[config.mk]
export PLATFORM = ihp-sg13g2
export DESIGN_NAME = fetch_unit
export DESIGN_NICKNAME = d
export VERILOG_FILES = /design/src/rtl/fetch_pkg.sv /design/src/rtl/fetch_queue.sv /design/src/rtl/fetch_unit.sv
export SDC_FILE = /design/constraint.sdc
export NUM_CORES = 1
export LEC_CHECK = 0
export BUFFER_PORTS_ARGS = -buffer_cell sg13g2_buf_2
export CORE_ASPECT_RATIO = 2
export CORE_MARGIN = 24
export CORE_UTILIZATION = 51
export CTS_BUF_LIST = sg13g2_buf_8
export DETAILED_ROUTE_END_ITERATION = 12
export PLACE_DENSITY = 0.77
export SYNTH_ARGS = -nofsm -noshare
export SYNTH_HDL_FRONTEND = slang
export SYNTH_SLANG_ARGS = --single-unit
[constraint.sdc]
create_clock -name clk -period 2.16 [get_ports clk]
set_input_delay 0.216 -clock clk [delete_from_list [all_inputs] [get_ports clk]]
set_output_delay 0.216 -clock clk [all_outputs]
set_load 0.1 [all_outputs]
[src/rtl/fetch_pkg.sv]
`default_nettype none
// =============================================================================
// fetch_pkg : shared types and helpers for the instruction fetch stage
// Revision  : 1.0
// =============================================================================
package fetch_pkg;

    localparam int XLEN = 32;
    localparam logic [XLEN-1:0] INSTR_ZERO = '0;

    typedef struct packed {
        logic [XLEN-1:0] pc;
        logic [XLEN-1:0] instr;
        logic            filled;
        logic            fault;
    } fetch_entry_t;

    // Pointer width for a power-of-two queue; never narrower than one bit.
    function automatic int ptr_width(input int depth);
        return (depth > 2) ? $clog2(depth) : 1;
    endfunction

endpackage
`default_nettype wire

[src/rtl/fetch_queue.sv]
`default_nettype none
// =============================================================================
// fetch_queue : circular buffer of fetch entries with alloc/fill/pop/flush
// Revision    : 1.0
// =============================================================================
module fetch_queue
    import fetch_pkg::*;
#(
    parameter int DEPTH = 2,
    parameter int PTR_W = ptr_width(DEPTH),
    parameter int CNT_W = PTR_W + 1
) (
    input  logic             clk,
    input  logic             rst,
    input  logic             alloc_i,
    input  logic [XLEN-1:0]  alloc_pc_i,
    input  logic             alloc_fault_i,
    input  logic             fill_i,
    input  logic [XLEN-1:0]  fill_data_i,
    input  logic             pop_i,
    input  logic             flush_i,
    output fetch_entry_t     head_o,
    output logic [CNT_W-1:0] occ_o,
    output logic [CNT_W-1:0] unfilled_o
);

    fetch_entry_t     ent_q [DEPTH];
    logic [PTR_W-1:0] rd_ptr_q;
    logic [PTR_W-1:0] wr_ptr_q;
    logic [CNT_W-1:0] occ_q;
    logic [CNT_W-1:0] occ_d;
    logic [CNT_W-1:0] unfilled;
    logic [PTR_W-1:0] fill_idx;
    logic [PTR_W-1:0] idx;
    logic             fill_found;

    // Walk live entries oldest-first: the first unfilled one takes the next response.
    always_comb begin
        fill_found = 1'b0;
        fill_idx   = '0;
        unfilled   = '0;
        idx        = '0;
        for (int i = 0; i < DEPTH; i++) begin
            idx = rd_ptr_q + PTR_W'(i);
            if ((CNT_W'(i) < occ_q) && !ent_q[idx].filled) begin
                unfilled = unfilled + CNT_W'(1);
                if (!fill_found) begin
                    fill_found = 1'b1;
                    fill_idx   = idx;
                end
            end
        end
    end

    assign occ_d = occ_q + CNT_W'(alloc_i) - CNT_W'(pop_i);

    always_ff @(posedge clk or negedge rst) begin
        if (!rst) begin
            rd_ptr_q <= '0;
            wr_ptr_q <= '0;
            occ_q    <= '0;
            for (int i = 0; i < DEPTH; i++) begin
                ent_q[i] <= '0;
            end
        end else if (flush_i) begin
            rd_ptr_q <= '0;
            wr_ptr_q <= '0;
            occ_q    <= '0;
        end else begin
            if (alloc_i) begin
                ent_q[wr_ptr_q] <= '{pc: alloc_pc_i, instr: INSTR_ZERO,
                                     filled: alloc_fault_i, fault: alloc_fault_i};
                wr_ptr_q <= wr_ptr_q + PTR_W'(1);
            end
            if (fill_i && fill_found) begin
                ent_q[fill_idx].instr  <= fill_data_i;
                ent_q[fill_idx].filled <= 1'b1;
            end
            if (pop_i) begin
                rd_ptr_q <= rd_ptr_q + PTR_W'(1);
            end
            occ_q <= occ_d;
        end
    end

    assign head_o     = ent_q[rd_ptr_q];
    assign occ_o      = occ_q;
    assign unfilled_o = unfilled;

endmodule
`default_nettype wire

[src/rtl/fetch_unit.sv]
`default_nettype none
// =============================================================================
// fetch_unit : in-order instruction fetch with credit flow and redirect flush
// Revision   : 1.0
// =============================================================================
module fetch_unit
    import fetch_pkg::fetch_entry_t, fetch_pkg::ptr_width;
#(
    parameter int DEPTH = 2,
    parameter int XLEN  = 32
) (
    input  logic            clk,
    input  logic            rst,
    input  logic [XLEN-1:0] pc_in,
    input  logic            redirect,
    output logic            pc_stall,
    output logic            imem_req_valid,
    input  logic            imem_req_ready,
    output logic [XLEN-1:0] imem_req_addr,
    input  logic            imem_rsp_valid,
    input  logic [XLEN-1:0] imem_rsp_data,
    output logic            if_valid,
    input  logic            if_ready,
    output logic [XLEN-1:0] if_instr,
    output logic [XLEN-1:0] if_pc,
    output logic            if_fault,
    output logic            protocol_err
);

    localparam int PTR_W = ptr_width(DEPTH);
    localparam int CNT_W = PTR_W + 1;
    localparam logic [CNT_W:0] DEPTH_C = (CNT_W + 1)'(DEPTH);

    fetch_entry_t     head;
    logic [CNT_W-1:0] occ;
    logic [CNT_W-1:0] unfilled;
    logic [CNT_W-1:0] drop_cnt_q;
    logic [CNT_W-1:0] drop_cnt_d;
    logic             protocol_err_q;
    logic [CNT_W:0]   committed;
    logic             credit;
    logic             misaligned;
    logic             fetch_ok;
    logic             alloc;
    logic             pop;
    logic             outstanding;
    logic             rsp_consumed;
    logic             fill;

    // Wrong-path responses still in flight hold their slot until they drain.
    assign committed  = {1'b0, occ} + {1'b0, drop_cnt_q};
    assign credit     = committed < DEPTH_C;
    assign misaligned = pc_in[1:0] != 2'b00;
    assign fetch_ok   = rst & credit & ~redirect;

    assign imem_req_valid = fetch_ok & ~misaligned;
    assign imem_req_addr  = pc_in;
    assign alloc          = fetch_ok & (misaligned | imem_req_ready);
    assign pc_stall       = ~rst | ~(redirect | alloc);

    assign if_valid = rst & head.filled & (occ != '0) & ~redirect;
    assign pop      = if_valid & if_ready;
    assign if_pc    = head.pc;
    assign if_instr = head.instr;
    assign if_fault = head.fault;

    assign outstanding  = (unfilled != '0) | (drop_cnt_q != '0);
    assign rsp_consumed = imem_rsp_valid & outstanding;
    assign fill         = imem_rsp_valid & (drop_cnt_q == '0) & (unfilled != '0) & ~redirect;

    // A response landing in the redirect cycle already retires one of the flushed fetches.
    always_comb begin
        drop_cnt_d = drop_cnt_q;
        if (redirect) begin
            drop_cnt_d = drop_cnt_q + unfilled - CNT_W'(rsp_consumed);
        end else if (imem_rsp_valid && (drop_cnt_q != '0)) begin
            drop_cnt_d = drop_cnt_q - CNT_W'(1);
        end
    end

    always_ff @(posedge clk or negedge rst) begin
        if (!rst) begin
            drop_cnt_q     <= '0;
            protocol_err_q <= 1'b0;
        end else begin
            drop_cnt_q     <= drop_cnt_d;
            protocol_err_q <= protocol_err_q | (imem_rsp_valid & ~outstanding);
        end
    end

    assign protocol_err = protocol_err_q;

    fetch_queue #(
        .DEPTH (DEPTH)
    ) u_queue (
        .clk           (clk),
        .rst           (rst),
        .alloc_i       (alloc),
        .alloc_pc_i    (pc_in),
        .alloc_fault_i (misaligned),
        .fill_i        (fill),
        .fill_data_i   (imem_rsp_data),
        .pop_i         (pop),
        .flush_i       (redirect),
        .head_o        (head),
        .occ_o         (occ),
        .unfilled_o    (unfilled)
    );

endmodule
`default_nettype wire

[ihp-sg13g2_excerpts/config.mk]
# Excerpt of ihp-sg13g2/config.mk
# A value set with ?= is a default, which the design's own settings replace.
export DONT_USE_CELLS += \
sg13g2_lgcp_1 \
sg13g2_sighold \
sg13g2_slgcp_1 \
sg13g2_dfrbp_2
export CORE_MARGIN ?= 17.5
export PLACE_DENSITY ?= 0.65
export MIN_ROUTING_LAYER    ?= Metal2
export MAX_ROUTING_LAYER    ?= Metal5
[ihp-sg13g2_excerpts/tech.lef]
# Excerpt of ihp-sg13g2/lef/sg13g2_tech.lef
LAYER Metal1
  TYPE ROUTING ;
  DIRECTION HORIZONTAL ;
  PITCH 0.42 ;
  WIDTH 0.16 ;
END Metal1
LAYER Metal2
  TYPE ROUTING ;
  DIRECTION VERTICAL ;
  PITCH 0.48 ;
  WIDTH 0.20 ;
END Metal2
LAYER Metal3
  TYPE ROUTING ;
  DIRECTION HORIZONTAL ;
  PITCH 0.42 ;
  WIDTH 0.20 ;
END Metal3
LAYER Metal4
  TYPE ROUTING ;
  DIRECTION VERTICAL ;
  PITCH 0.48 ;
  WIDTH 0.20 ;
END Metal4
LAYER Metal5
  TYPE ROUTING ;
  DIRECTION HORIZONTAL ;
  PITCH 0.42 ;
  WIDTH 0.20 ;
END Metal5
# Excerpt of ihp-sg13g2/lef/sg13g2_stdcell.lef
SITE CoreSite
  CLASS CORE ;
  SIZE 0.48 BY 3.78 ;
END CoreSite
[ihp-sg13g2_excerpts/setRC.tcl]
# Excerpt of ihp-sg13g2/setRC.tcl
# Resistance in kohm and capacitance in pF, per um of wire. Final timing uses extracted values instead.
set_layer_rc -layer Metal2 -resistance 2.53519E-03 -capacitance 1.69121E-04
set_layer_rc -layer Metal3 -resistance 1.54329E-03 -capacitance 1.82832E-04
set_layer_rc -layer Metal4 -resistance 6.31424E-04 -capacitance 1.66454E-04
set_layer_rc -layer Metal5 -resistance 6.84051E-04 -capacitance 8.57431E-05
set_wire_rc -signal -resistance 2.07259E-03 -capacitance 1.73072E-04
set_wire_rc -clock -resistance 2.48603E-03 -capacitance 1.44812E-04
[ihp-sg13g2_excerpts/cells.lib]
/* An excerpt, not the whole library; the values are those that the flow read. It holds, for a
   selection of cell families, the type with the most total area after synthesis of run 1. Some
   cells of the worst setup path after synthesis of run 1 are included. Some of that path's arcs
   have their delay table, with only the index points near the path's slews and loads. Further
   tables are examples, with their first few index points only. Everything else is left out. */
/* ihp-sg13g2/lib/sg13g2_stdcell_typ_1p20V_25C.lib */
library (sg13g2_stdcell_typ_1p20V_25C) {
  delay_model : table_lookup;
  capacitive_load_unit (1,pf);
  leakage_power_unit : "1pW";
  time_unit : "1ns";
  voltage_unit : "1V";
  nom_temperature : 25;
  nom_voltage : 1.2;
  operating_conditions (sg13g2_stdcell_typ_1p20V_25C) {
    process : 1;
    temperature : 25;
    voltage : 1.2;
  }
  lu_table_template (TIMING_DELAY_7x7ds1) {
    variable_1 : input_net_transition;
    variable_2 : total_output_net_capacitance;
  }
  power_lut_template (passive_POWER_7x1ds1) {
    variable_1 : input_transition_time;
  }
  cell (sg13g2_buf_1) {
    area : 7.2576;
    pin (X) {
      direction : "output";
      function : "A";
      timing () {
        related_pin : "A";
        timing_sense : positive_unate;
        timing_type : combinational;
        cell_fall (TIMING_DELAY_7x7ds1) {
          index_1 ("0.0186, 0.0966, 0.174");
          index_2 ("0.0234, 0.039, 0.0648");
          values ( \
            "0.107891, 0.142774, 0.200168", \
            "0.142136, 0.177085, 0.234525", \
            "0.163464, 0.198522, 0.256115" \
          );
        }
      }
    }
    pin (A) {
      direction : "input";
      capacitance : 0.00226339;
    }
  }
  cell (sg13g2_dfrbpq_1) {
    area : 48.9888;
    cell_leakage_power : 510.516;
    pin (Q) {
      direction : "output";
      function : "IQ";
    }
    pin (CLK) {
      direction : "input";
      capacitance : 0.00276968;
      internal_power () {
        rise_power (passive_POWER_7x1ds1) {
          index_1 ("0.0186, 0.0966");
          values ( \
            "0.0110468, 0.0106605" \
          );
        }
      }
    }
    pin (D) {
      direction : "input";
      capacitance : 0.00141962;
    }
    pin (RESET_B) {
      direction : "input";
      capacitance : 0.00508666;
    }
    ff (IQ,IQN) {
      clear : "RESET_B'";
      clocked_on : "CLK";
      next_state : "D";
    }
  }
  cell (sg13g2_mux2_1) {
    area : 18.144;
    cell_leakage_power : 246.339;
    pin (X) {
      direction : "output";
      function : "(!S*A0)+(S*A1)";
    }
    pin (A0) {
      direction : "input";
      capacitance : 0.00278055;
    }
    pin (A1) {
      direction : "input";
      capacitance : 0.00288461;
    }
    pin (S) {
      direction : "input";
      capacitance : 0.00505031;
    }
  }
  cell (sg13g2_nand2_1) {
    area : 7.2576;
    cell_leakage_power : 81.2456;
    pin (Y) {
      direction : "output";
      function : "!(A*B)";
    }
    pin (A) {
      direction : "input";
      capacitance : 0.00288593;
    }
    pin (B) {
      direction : "input";
      capacitance : 0.00297812;
    }
  }
  cell (sg13g2_o21ai_1) {
    area : 9.072;
    cell_leakage_power : 126.64;
    pin (Y) {
      direction : "output";
      function : "!((A1+A2)*B1)";
      timing () {
        related_pin : "A1";
        timing_sense : negative_unate;
        timing_type : combinational;
        cell_rise (TIMING_DELAY_7x7ds1) {
          index_1 ("0.0186, 0.0966, 0.174");
          index_2 ("0.039, 0.0648, 0.108");
          values ( \
            "0.330984, 0.508018, 0.804765", \
            "0.363672, 0.540956, 0.837477", \
            "0.391799, 0.569293, 0.86581" \
          );
        }
      }
    }
    pin (A1) {
      direction : "input";
      capacitance : 0.00337155;
    }
    pin (A2) {
      direction : "input";
      capacitance : 0.0033406;
    }
    pin (B1) {
      direction : "input";
      capacitance : 0.00320963;
    }
  }
}
# After elaboration in Yosys (flattened, before gate mapping)
# Cells that the tools add are included.
classes:
  addsub: 9
  mul: 0
  div_mod_pow: 0
  n_lt_le_gt_ge: 9
  eq_ne: 0
  shifts: 0
  n_mux: 32
  n_bitwise: 27
  reduce_logical: 16
ops:
  columns: ["cell", "n"]
  rows:
  - ["132-bit bitwise mux", 3]
  - ["132-bit two-way mux", 3]
  - ["66-bit two-way mux", 4]
  - ["66-bit demux with 1-bit select", 3]
  - ["34-bit two-way mux", 1]
  - ["2-bit two-way mux", 8]
  - ["2-bit nonzero test", 7]
  - ["1-bit bitwise AND", 13]
  - ["1-bit two-way mux", 10]
  - ["2-bit greater-or-equal comparator (second input constant)", 4]
  - ["1-bit NOT with 2-bit output", 4]
  - ["1-bit logical AND", 6]
  - ["1-bit NOT", 5]
  - ["1-bit OR", 5]
  - ["1-bit by 2-bit < comparator with 1-bit output (first input constant)", 2]
  - ["2-bit by 1-bit < comparator with 1-bit output (second input constant)", 2]
  - ["2-bit by 1-bit subtractor with 2-bit output", 2]
  - ["2-bit by 2-bit adder with 3-bit output", 1]
  - ["3-bit by 2-bit < comparator with 1-bit output (second input constant)", 1]
  - ["1-bit adder (second input constant)", 2]
  - ["1-bit by 1-bit adder with 2-bit output (second input constant)", 1]
  - ["2-bit by 1-bit adder with 2-bit output", 1]
  - ["2-bit adder", 1]
  - ["1-bit zero test", 2]
  - ["2 further kinds", 2]
totals:
  ff_bits: 139
  latchBits: 0
  ramBits: 0
  mem_bits_ro: 0
  input_bits: 70
  out_inout_bits: 101
  elab_cells: 106
  mem_count: 0

# Longest topological paths before layout
# Gate-level depths: netlist of run 1.
logic_depth:
  word_depth: 17
  mapped_depth: 8
  depth_no_buf: 5

# Modules after synthesis
# From an unflattened synthesis of run 1, not the netlist that was laid out.
hier_totals:
  cells_unflattened: 578
  area_unflattened_um2: 12417.7
by_module_without_submodules:
  columns: ["module", "instances", "cells_per_inst", "area_each_um2", "seq_area_each_um2"]
  rows:
  - ["fetch_queue", 1, 502, 11650.2, 6662.5]
  - ["fetch_unit", 1, 76, 767.5, 147.0]

# Worst setup path before layout of run 1
# OpenSTA, ideal clock, no wires.
synth_timing:
  kind: "input -> output"
  from: "input redirect"
  to: "output pc_stall"
  t_arrival_ns: 1.260
  t_required_ns: 1.944
  setup_slack_ns: 0.684
  cell_stages: 3
  path_buffers: 2
  path_cell_list: "buf_1 buf_1 o21ai_1"
synth_between:
  elab_chain_cells: 6
synth_rtl:
  columns: ["item", "line_no", "text"]
  rows:
  - ["start, declared", "fetch_unit.sv:15", "input logic redirect,"]
  - ["1-bit NOT", "fetch_unit.sv:54", "assign fetch_ok = rst & credit & ~redirect;"]
  - ["1-bit bitwise AND", "fetch_unit.sv:54", null]
  - ["1-bit bitwise AND", "fetch_unit.sv:58", "assign alloc = fetch_ok & (misaligned | imem_req_ready);"]
  - ["1-bit OR (*)", "fetch_unit.sv:59", "assign pc_stall = ~rst | ~(redirect | alloc);"]
  - ["1-bit NOT (*)", "fetch_unit.sv:59", null]
  - ["1-bit OR (*)", "fetch_unit.sv:59", null]
  - ["end, declared", "fetch_unit.sv:16", "output logic pc_stall,"]
# Mark *: on every way between the ends. The rest lies on a longest branch, timed or not.

# Worst setup path in the final report of run 1
layout_timing:
  from: "register u_queue.rd_ptr_q"
  to: "output if_pc[9]"
layout_between:
  elab_chain_cells: 4
layout_rtl:
  columns: ["item", "line_no", "text"]
  rows:
  - ["start, declared", "fetch_queue.sv:28", "logic [PTR_W-1:0] rd_ptr_q;"]
  - ["start signal, assigned", "fetch_queue.sv:80", "rd_ptr_q <= rd_ptr_q + PTR_W'(1);"]
  - ["1-bit NOT with 2-bit output (implied by the code)", "fetch_queue.sv:86", "assign head_o = ent_q[rd_ptr_q];"]
  - ["66-bit two-way mux (implied by the code) (3 in a row)", "fetch_queue.sv:86", null]
  - ["end, declared", "fetch_unit.sv:25", "output logic [XLEN-1:0] if_pc,"]
# Every way passes these cells. The select of a mux whose other input is x is not followed.

# Cells and area after synthesis of run 1, for the excerpt's cell types
synth_cells_by_type:
  columns: ["cell_type", "n", "total_area_um2"]
  rows:
  - ["dfrbpq_1", 139, 6809.4]
  - ["mux2_1", 163, 2957.5]
  - ["nand2_1", 70, 508.0]
  - ["o21ai_1", 42, 381.0]
  - ["buf_1", 47, 341.1]
  - ["types not in the excerpt (26)", 164, 1692.7]
  - ["total", 625, 12689.8]

# Cell delays on the worst setup path before layout of run 1
# OpenSTA, ideal clock, no wires.
synth_launch:
  kind: "input -> output"
  port_arrival_ns: 0.2160
synth_path_arcs:
  columns: ["cell_type", "arc", "edge_in_out", "input_transition_ns", "output_load_pF", "arc_delay_ns"]
  rows:
  - ["buf_1", "A -> X", "fall -> fall", 0.0000, 0.0262, 0.1059]
  - ["buf_1", "A -> X", "fall -> fall", 0.0879, 0.0303, 0.1537]
  - ["o21ai_1", "A1 -> Y", "fall -> rise", 0.1008, 0.1000, 0.7841]
synth_capture:
  t_arrival_ns: 1.2597
  t_required_ns: 1.9440
  setup_slack_ns: 0.6843

==> reports/results.tsv, run 1 <==
stage	metric	value	unit
setup_path	reg2reg_depth	7	
drt	via_per_inst	6.126	
floorplanning	row_count	58	
power	ir_drop	0.008907	V
global_route	grt_pass1_wl	41.50	mm
place	gp_congestion	0.5985	
global_route	first_global_vias	5656	
place	hpwl	21.10	mm
outcome	status	finished, violations left	
outcome	violations	fanout limit	
cts	cts_buffers	49	
floorplanning	dieHeight	271.1	µm
place	dp_slack	0.5168	ns
setup_path	r2r_end	u_queue.ent_q[26]	
power	power_density	629.9	nW/µm²
cts	cts_setup_buffers	0	
cts	tritoncts	done	
min_path	min_path_cells	2	
synthesis	synth_cell_type_count	31	
setup_path	r2r_start	u_queue.occ_o[1]	
final_layout	layout_common_cells	buf_2, mux2_1, dfrbpq_1	
floorplanning	initial_core_util	51.98	%
synthesis	synth_area	12690	µm²
synthesis	synth_cells	625	
global_route	grt_max_degree	17	
floorplanning	coreArea	24410	µm²
sta	rsz0062_at_grt	false	
setup_path	cp.required	1.94	ns
sta	setup_tns	0	ns
drt	drt-total-wl	27.03	mm
global_route	gr-total-overflow	0	
drt	drc	0	
sta	maxSlewViolCount	0	
setup_path	crit_type	reg2out	
sta	slew-limit-headroom	87.92	%
sta	drv_fanout	1	
floorplanning	taps	0	
final_layout	final_common_cell	buf_2	
cts	cts_root_buf	buf_8	
drt	drtIter0Drc	328	
cts	clock_path_buffers	3	
synthesis	netlist_top_cells_area	dfrbpq_1, mux2_1, nand2_1	
cts	clk_latency	0.30	ns
final_layout	insertedDiodeCount	0	
sta	hold_violations	0	
synthesis	synth_top_area_share	53.66	%
drt	first_pass_iters	4	
run	drv_cap	0	
drt	via_count	5256	
floorplanning	io_pins	171	
cts	cts_hold_buffers	0	
setup_path	start_kind	flip-flop	
cts	cts_resized	0	
min_path	min_from	pc_in[16]	
sta	tightest_slew	0.3029	ns
sta	fin_crit	1.910	ns
setup_path	arrival	1.69	ns
setup_path	cp_max_fo	8	
synthesis	synth_top_cell_by_area	dfrbpq_1	
sta	whs	0.1268	ns
synthesis	syn_avg_cell_area	20.30	µm²
floorplanning	die_x	159.5	µm
sta	setup_ws	0.2497	ns
cts	cts_sinks	139	
sta	finalSetupViolations	0	
final_layout	fillerInstances	1204	
sta	skew	0.01007	ns
setup_path	reg2reg_slack	0.52	ns
final_layout	final_cell_count_no_fill	858	
power	p_leak	678.3	nW
global_route	antenna_found_initial	0	
sta	finalCritPeriodShare	88.44	%
drt	ant_nets	0	
cts	h-tree-depth	5	
global_route	track_usage	8.486	%
synthesis	yosysSeqAreaShare	53.66	%
place	dp_cells	798	
place	portBuffers	170	
synthesis	syn-num-nets	695	
sta	fmax	0.5235	GHz
synthesis	ys_seq_elements	139	
cts	clkSlewWorstSetupHoldPaths	0.03	ns
setup_path	endpoint_kind	primary output	
final_layout	layout.nets	919	
synthesis	yosysWarnings	1	
floorplanning	die_area	43250	µm²
min_path	hold_path_class	in2reg	
final_layout	syn2layout_area_growth	20.75	%
final_layout	drive_above_1_share	27.39	%
min_path	min_to	u_queue.ent_q[116]	
drt	post_drt_wl_per_cell	31.50	µm
## layer usage
layer   share of wire [%]  GRT usage (%)  wire length, µm
Metal5             0.0037              0                1
Metal4                1.7        0.02091              450
Metal3                 47          13.52            12750
Metal2                 51          21.29            13830
## registers in the layout (all words and copies together), names as in the netlist
signal            flops
u_queue.wr_ptr_q      1
u_queue.ent_q       132
u_queue.rd_ptr_q      1
drop_cnt_q            2
protocol_err          1
u_queue.occ_o         2
## through the flow
step	instance area, µm²	power, mW	util, %
6_report	15320	9.652	62.76
5_1_grt	15320	9.969	62.76
4_1_cts	15320	9.683	62.76
3_5_place_dp	14110	7.141	57.78
3_3_place_gp	14110	7.081	57.78
2_1_floorplan	12690	6.580	-
## logic make-up (layout without fill, tap and decap cells)
logic type	after synthesis	in the layout	synth area share, %
buf+inv	85	318	6.334
flops	139	139	53.66
simple gates	177	177	11.97
mux	163	163	23.31
xor+xnor	4	4	0.4575
compound gates	57	57	4.274
## Yosys cell counts (all sizes together)
master  number
nand2b       9
xnor2        2
nand4        2
or3          1
nor3         4
mux2       163
nor2         9
nor4         3
nor2b       35
inv          7
or2          4
xor2         2
a22oi        3
a21oi        7
and2        34
o21ai       42
nand3b       1
a221oi       1
buf         78
and3         1
nand2       71
or4          1
nand3        2
dfrbpq     139
a21o         4
## where the power goes
part / total, mW / internal (mW) / switching [mW]
Combinational: 2.52 / 0.781 / 1.74
Clock: 2.52 / 1.67 / 0.851
Sequential: 4.61 / 4.36 / 0.253
## how the worst max path moves through the flow
stage | startpoint | endpoint | slack (ns) | depth (start not counted)
after floorplan | redirect | pc_stall | 0.68 | 3
after global routing | u_queue.rd_ptr_q | if_pc[3] | 0.15 | 5
after detailed placement | rst | u_queue.ent_q[43] | 0.52 | 6
final | u_queue.rd_ptr_q | if_pc[9] | 0.25 | 5
after global placement | u_queue.rd_ptr_q | if_pc[9] | 0.58 | 5
after CTS | u_queue.rd_ptr_q | if_pc[9] | 0.24 | 5
## critical path, stage by stage, from the launching register on
cell      delay, ns
dfrbpq_1       0.22
buf_1          0.22
buf_1          0.27
buf_1          0.27
mux2_1         0.22
buf_2          0.20
## cell type report
class | count | area (µm²) | share of cell area, %
clock buffer | 49 | 1156 | 7.543
clock inverter | 11 | 59.88 | 0.3908
inverter | 7 | 38.10 | 0.2487
multi-input combinational | 401 | 5077 | 33.13
sequential | 139 | 6809 | 44.44
timing repair buffer | 251 | 2183 | 14.25
(Power assumes the default switching activity.)
==> run 2: changes to the inputs <==
- SETUP_SLACK_MARGIN: default -> 0.3
==> reports/results.tsv, run 2 (synthesized netlist as in run 1, its figures left out) <==
stage	metric	value	unit	change
floorplanning	dieHeight	271.1	µm	unchanged
place	dp_cells	798		unchanged
place	dp_slack	0.5168	ns	unchanged
sta	hold_violations	0		unchanged
drt	drc	0		unchanged
drt	via_count	5268		+0.23%
drt	via_per_inst	6.140		+0.23%
setup_path	endpoint_kind	primary output		
run	drv_cap	0		unchanged
setup_path	reg2reg_slack	0.52	ns	about the same
cts	clk_latency	0.30	ns	about the same
global_route	grt_pass1_wl	41.50	mm	unchanged
cts	clock_path_buffers	3		unchanged
sta	whs	0.1273	ns	+0.0004350 ns
sta	drv_fanout	1		unchanged
drt	drt-total-wl	27.01	mm	about the same
drt	wl_metal3	12.76	mm	about the same
setup_path	arrival	1.52	ns	-0.17 ns
final_layout	layout.nets	919		unchanged
global_route	grt_max_degree	17		unchanged
drt	metal2Wirelength	13.75	mm	-0.61%
setup_path	r2r_end	u_queue.ent_q[26]		
drt	metal4_length	507	µm	+13%
sta	tightest_slew	0.3060	ns	+0.003066 ns
sta	fmax	0.5744	GHz	+9.7%
sta	slew-limit-headroom	87.80	%	-0.12 points
floorplanning	taps	0		unchanged
sta	finalSetupViolations	0		unchanged
sta	setup_ws	0.4192	ns	+0.1695 ns
sta	setup_tns	0	ns	unchanged
setup_path	crit_type	reg2out		
sta	finalCritPeriodShare	80.59	%	-7.8 points
setup_path	r2r_start	u_queue.occ_o[1]		
setup_path	cp_max_fo	8		unchanged
power	p_total	9.651	mW	about the same
global_route	track_usage	8.486	%	unchanged
cts	tritoncts	done		
floorplanning	die_x	159.5	µm	unchanged
cts	cts_root_buf	buf_8		
setup_path	reg2reg_depth	7		unchanged
setup_path	crit_start	u_queue.rd_ptr_q		
global_route	gr-total-overflow	0		unchanged
floorplanning	io_pins	171		unchanged
cts	clkSlewWorstSetupHoldPaths	0.03	ns	about the same
floorplanning	die_area	43250	µm²	unchanged
floorplanning	initial_core_util	51.98	%	unchanged
final_layout	drive_above_1_share	27.86	%	+0.47 points
global_route	antenna_found_initial	0		unchanged
power	power_density	629.6	nW/µm²	about the same
place	gp_congestion	0.5985		unchanged
power	p_leak	678.7	nW	about the same
floorplanning	coreArea	24410	µm²	unchanged
floorplanning	row_count	58		unchanged
sta	rsz0062_at_grt	false		
final_layout	insertedDiodeCount	0		unchanged
drt	first_pass_iters	4		unchanged
cts	cts_buffers	49		unchanged
final_layout	final_common_cell	buf_2		
place	portBuffers	170		unchanged
final_layout	utilization	62.79	%	about the same
sta	maxSlewViolCount	0		unchanged
drt	drtIter0Drc	326		-0.61%
outcome	violations	fanout limit		
cts	cts_sinks	139		unchanged
cts	cts_hold_buffers	0		unchanged
final_layout	fin_area	15330	µm²	about the same
setup_path	endpoint	if_pc[9]		
final_layout	final_cell_count_no_fill	858		unchanged
drt	ant_nets	0		unchanged
final_layout	layout_common_cells	buf_2, mux2_1, dfrbpq_1		
final_layout	largest_reg_flops	132		unchanged
setup_path	start_kind	flip-flop		
place	postPlaceCellArea	14110	µm²	unchanged
drt	post_drt_wl_per_cell	31.48	µm	about the same
global_route	first_global_vias	5656		unchanged
min_path	min_path_cells	2		unchanged
min_path	hold_path_class	in2reg		
sta	fin_crit	1.741	ns	-0.1695 ns
place	hpwl	21.10	mm	unchanged
final_layout	regMostFlops	u_queue.ent_q		
setup_path	cp.required	1.94	ns	about the same
outcome	status	finished, violations left		
cts	h-tree-depth	5		unchanged
sta	skew	0.009880	ns	-0.0001928 ns
power	ir_drop	0.008908	V	about the same
final_layout	syn2layout_area_growth	20.80	%	about the same
run 2: repair_timing:
item | in CTS | in global routing
pin swaps | 0 | 0
setup endpoints to repair | 16 | 16
setup buffers | 0 | 0
cloned | 0 | 0
resized for setup | 2 | 2
run 2: power by group:
| group | switching [mW] | internal (mW) |
|---|---|---|
| clock network | 0.850 | 1.67 |
| registers | 0.254 | 4.36 |
| logic | 1.74 | 0.781 |
run 2: layer usage:
layer | track usage [%] | share of wire (%) | vias up
Metal1 | - | - | 2651
Metal2 | 21.29 | 51 | 2518
Metal3 | 13.52 | 47 | 99
Metal4 | 0.02091 | 1.9 | 0
Metal5 | 0 | 0 | -
run 2: how the worst min path moves through the flow:
stage | startpoint | endpoint | slack (ns)
after floorplan | u_queue.ent_q[0] | u_queue.ent_q[0] | 0.27
after global placement | protocol_err | protocol_err | 0.28
after detailed placement | protocol_err | protocol_err | 0.28
after CTS | pc_in[16] | u_queue.ent_q[116] | 0.11
after global routing | pc_in[13] | u_queue.ent_q[47] | 0.09
final | pc_in[16] | u_queue.ent_q[116] | 0.13
run 2: critical path, cell delays in order (launching register included):
cell,delay [ns]
dfrbpq_1,0.21
buf_1,0.22
buf_2,0.21
buf_2,0.18
mux2_1,0.20
buf_2,0.20
run 2: final cells by class:
class | instances | area [µm²]
Fill cell | 1201 | 9085
Sequential cell | 139 | 6809
Multi-Input combinational cell | 401 | 5077
Timing Repair Buffer | 251 | 2190
Clock buffer | 49 | 1156
Clock inverter | 11 | 59.88
Inverter | 7 | 38.10
==> run 3: changes to the inputs <==
- ABC_AREA: default -> 1
- CORE_UTILIZATION: 51 -> 50
- PLACE_DENSITY: 0.77 -> 0.79
- clock period: 2.16 -> 1.6 ns (I/O delays scaled with it)
==> reports/results.tsv, run 3 <==
stage	metric	value	unit	change
sta	tightest_slew	0.2648	ns	-0.04117 ns
setup_path	endpoint_kind	flip-flop		
final_layout	largest_reg_flops	132		unchanged
final_layout	layout.nets	1056		+15%
global_route	first_global_vias	5996		+6.0%
floorplanning	io_pins	171		unchanged
power	ir_drop	0.01212	V	+36%
sta	rsz0062_at_grt	true		
global_route	grt_max_degree	17		unchanged
final_layout	fillerInstances	905		-25%
final_layout	syn2layout_area_growth	43.58	%	
place	gp_congestion	0.5761		-3.7%
drt	via_per_inst	6.053		-1.4%
floorplanning	row_count	57		-1.7%
drt	first_pass_iters	4		unchanged
synthesis	ys_seq_elements	139		unchanged
final_layout	insertedDiodeCount	0		unchanged
synthesis	synth_compound_area_share	11.08	%	+6.8 points
sta	hold_violations	0		unchanged
synthesis	syn-num-nets	760		+9.4%
power	p_leak	590.9	nW	-13%
cts	cts_buffers	49		unchanged
synthesis	syn_avg_cell_area	17.44	µm²	-14%
cts	clkSlewWorstSetupHoldPaths	0.03	ns	about the same
cts	cts_root_buf	buf_8		
synthesis	yosysMostFrequentCell	o21ai_1		
sta	maxSlewViolCount	0		unchanged
floorplanning	initial_core_util	51.02	%	-0.95 points
synthesis	netlist_top_cells_area	dfrbpq_1, o21ai_1, mux2_1		
synthesis	synth_top_area_share	56.60	%	+2.9 points
global_route	grt_pass1_wl	43.61	mm	+5.1%
final_layout	final_cell_count_no_fill	995		+16%
final_layout	drive_above_1_share	37.09	%	+9.2 points
global_route	antenna_found_initial	0		unchanged
final_layout	regMostFlops	u_queue.ent_q		
synthesis	synth_comb_area_leader	simple AND/OR/NAND/NOR gates		
setup_path	arrival	1.55	ns	+0.03 ns
drt	post_drt_wl_per_cell	31.67	µm	+0.59%
cts	h-tree-depth	5		unchanged
global_route	gr-total-overflow	0		unchanged
cts	clock_path_buffers	3		unchanged
setup_path	crit_type	reg2reg		
synthesis	synth_area	12030	µm²	-5.2%
sta	slew-limit-headroom	89.44	%	+1.6 points
sta	fin_crit	1.410	ns	
synthesis	synthMuxAreaShare	9.652	%	-14 points
synthesis	ys.flop_type	dfrbpq_1		
setup_path	cp.required	1.74	ns	-0.20 ns
synthesis	synth_cell_type_count	25		-19%
cts	cts_sinks	139		unchanged
place	portBuffers	170		unchanged
min_path	hold_path_class	in2reg		
synthesis	yosysSeqAreaShare	56.60	%	+2.9 points
floorplanning	dieHeight	267.4	µm	-1.4%
synthesis	synth_simple_gate_area_share	12.89	%	+0.93 points
drt	ant_nets	0		unchanged
synthesis	synth_xor_area_share	0.6032	%	+0.15 points
sta	finalCritPeriodShare	88.12	%	
cts	tritoncts	done		
final_layout	utilization	73.26	%	+10 points
run	drv_cap	0		unchanged
sta	drv_fanout	1		unchanged
place	hpwl	20.42	mm	-3.3%
floorplanning	coreArea	23580	µm²	-3.4%
setup_path	start_kind	flip-flop		
sta	setup_tns	0	ns	unchanged
outcome	status	finished, violations left		
synthesis	synth_top_cell_by_area	dfrbpq_1		
drt	drt-total-wl	31.51	mm	+17%
sta	finalSetupViolations	0		unchanged
place	dp_cells	877		+9.9%
cts	clk_latency	0.30	ns	about the same
drt	via_count	6023		+14%
synthesis	synth_cells	690		+10%
sta	skew	0.007187	ns	-0.002694 ns
final_layout	final_common_cell	o21ai_1		
floorplanning	die_area	42160	µm²	-2.5%
outcome	violations	fanout limit		
floorplanning	taps	0		unchanged
drt	drtIter0Drc	370		+13%
final_layout	seqCellArea	6819	µm²	+0.13%
synthesis	synth_top_cells_by_count	o21ai_1, dfrbpq_1, nand2_1		
power	power_density	870.5	nW/µm²	+38%
sta	fmax	0.7093	GHz	
synthesis	yosysWarnings	1		unchanged
final_layout	layout_common_cells	o21ai_1, dfrbpq_1, buf_2		
drt	drc	0		unchanged
final_layout	multi_input_area	4249	µm²	-16%
setup_path	cp_max_fo	5		-3
floorplanning	die_x	157.7	µm	-1.2%
global_route	track_usage	9.185	%	+0.70 points
## run 3: changes by cell type after synthesis, moves of 8 or more
cell and delta:
nand2_1 +54, nand3_1 +8, and2_1 -34, nor2b_1 -32
nand2_2 +36, mux2_1 -99, o21ai_1 +98, inv_1 +71
nand2b_1 -9
## run 3: kinds of logic after synthesis
logic type,count (synthesis)
muxes,64
xor gates and xnor gates,5
buffers and inverters,149
DFF,139
AOI/OAI and AO/OA,146
and+or+nand+nor,187
## run 3: what timing repair did
item	in CTS	in global routing
pin swaps	10	14
hold buffers	0	0
setup endpoints to repair	150	167
gates resized for setup	134	119
setup buffers	30	28
## run 3: layout make-up
cell class,instances,area share (%)
Clock buffer,49,6.690
Clock inverter,11,0.3466
Inverter,82,2.731
Multi-Input combinational cell,402,24.60
Sequential cell,139,39.47
Timing Repair Buffer,312,26.16
## run 3: final timing paths
kind	start	end	slack, ns	cells past startpoint
worst max-delay path	u_queue.rd_ptr_q	u_queue.ent_q[68]	0.19	11
max in group asynchronous	rst	u_queue.ent_q[15]	0.44	6
worst min register to register	u_queue.ent_q[102]	u_queue.ent_q[102]	0.29	2
worst max register to register	u_queue.rd_ptr_q	u_queue.ent_q[68]	0.19	11
min in group asynchronous	rst	u_queue.ent_q[121]	0.40	3
worst min-delay path	redirect	u_queue.occ_o[1]	0.04	2
## run 3: report_power, final
group	switching [mW]	internal [mW]	total, mW
Sequential	0.390	6.09	6.48
Clock	1.21	2.26	3.47
Combinational	3.11	1.98	5.09
## run 3: metrics by stage
stage	power, mW	hold slack [ns]	cell area (µm²)	setup slack [ns]
2_1_floorplan	9.341	0.2570	12040	0.07937
3_3_place_gp	10.54	0.2763	14000	0.1189
3_5_place_dp	10.62	0.2810	14000	0.07459
4_1_cts	14.46	0.03231	16300	0.2406
5_1_grt	15.52	0.03602	17270	0.06033
6_report	15.04	0.03845	17270	0.1901
## run 3: metal layers
layer	wire, µm	share of wire (%)	track usage [%]	up-vias
Metal5	0	0	0	-
Metal4	1676	5.3	0.1363	0
Metal3	13740	44	14.46	221
Metal2	16090	51	22.90	2872
Metal1	-	-	-	2930
## run 3: critical path: stages, from the launching register on
cell      delay [ns]
dfrbpq_2        0.23
inv_8           0.04
nand2_2         0.03
nand3_1         0.11
buf_1           0.10
nand2_2         0.03
and4_1          0.18
nand2_2         0.11
buf_4           0.11
buf_8           0.07
buf_8           0.07
o21ai_1         0.15
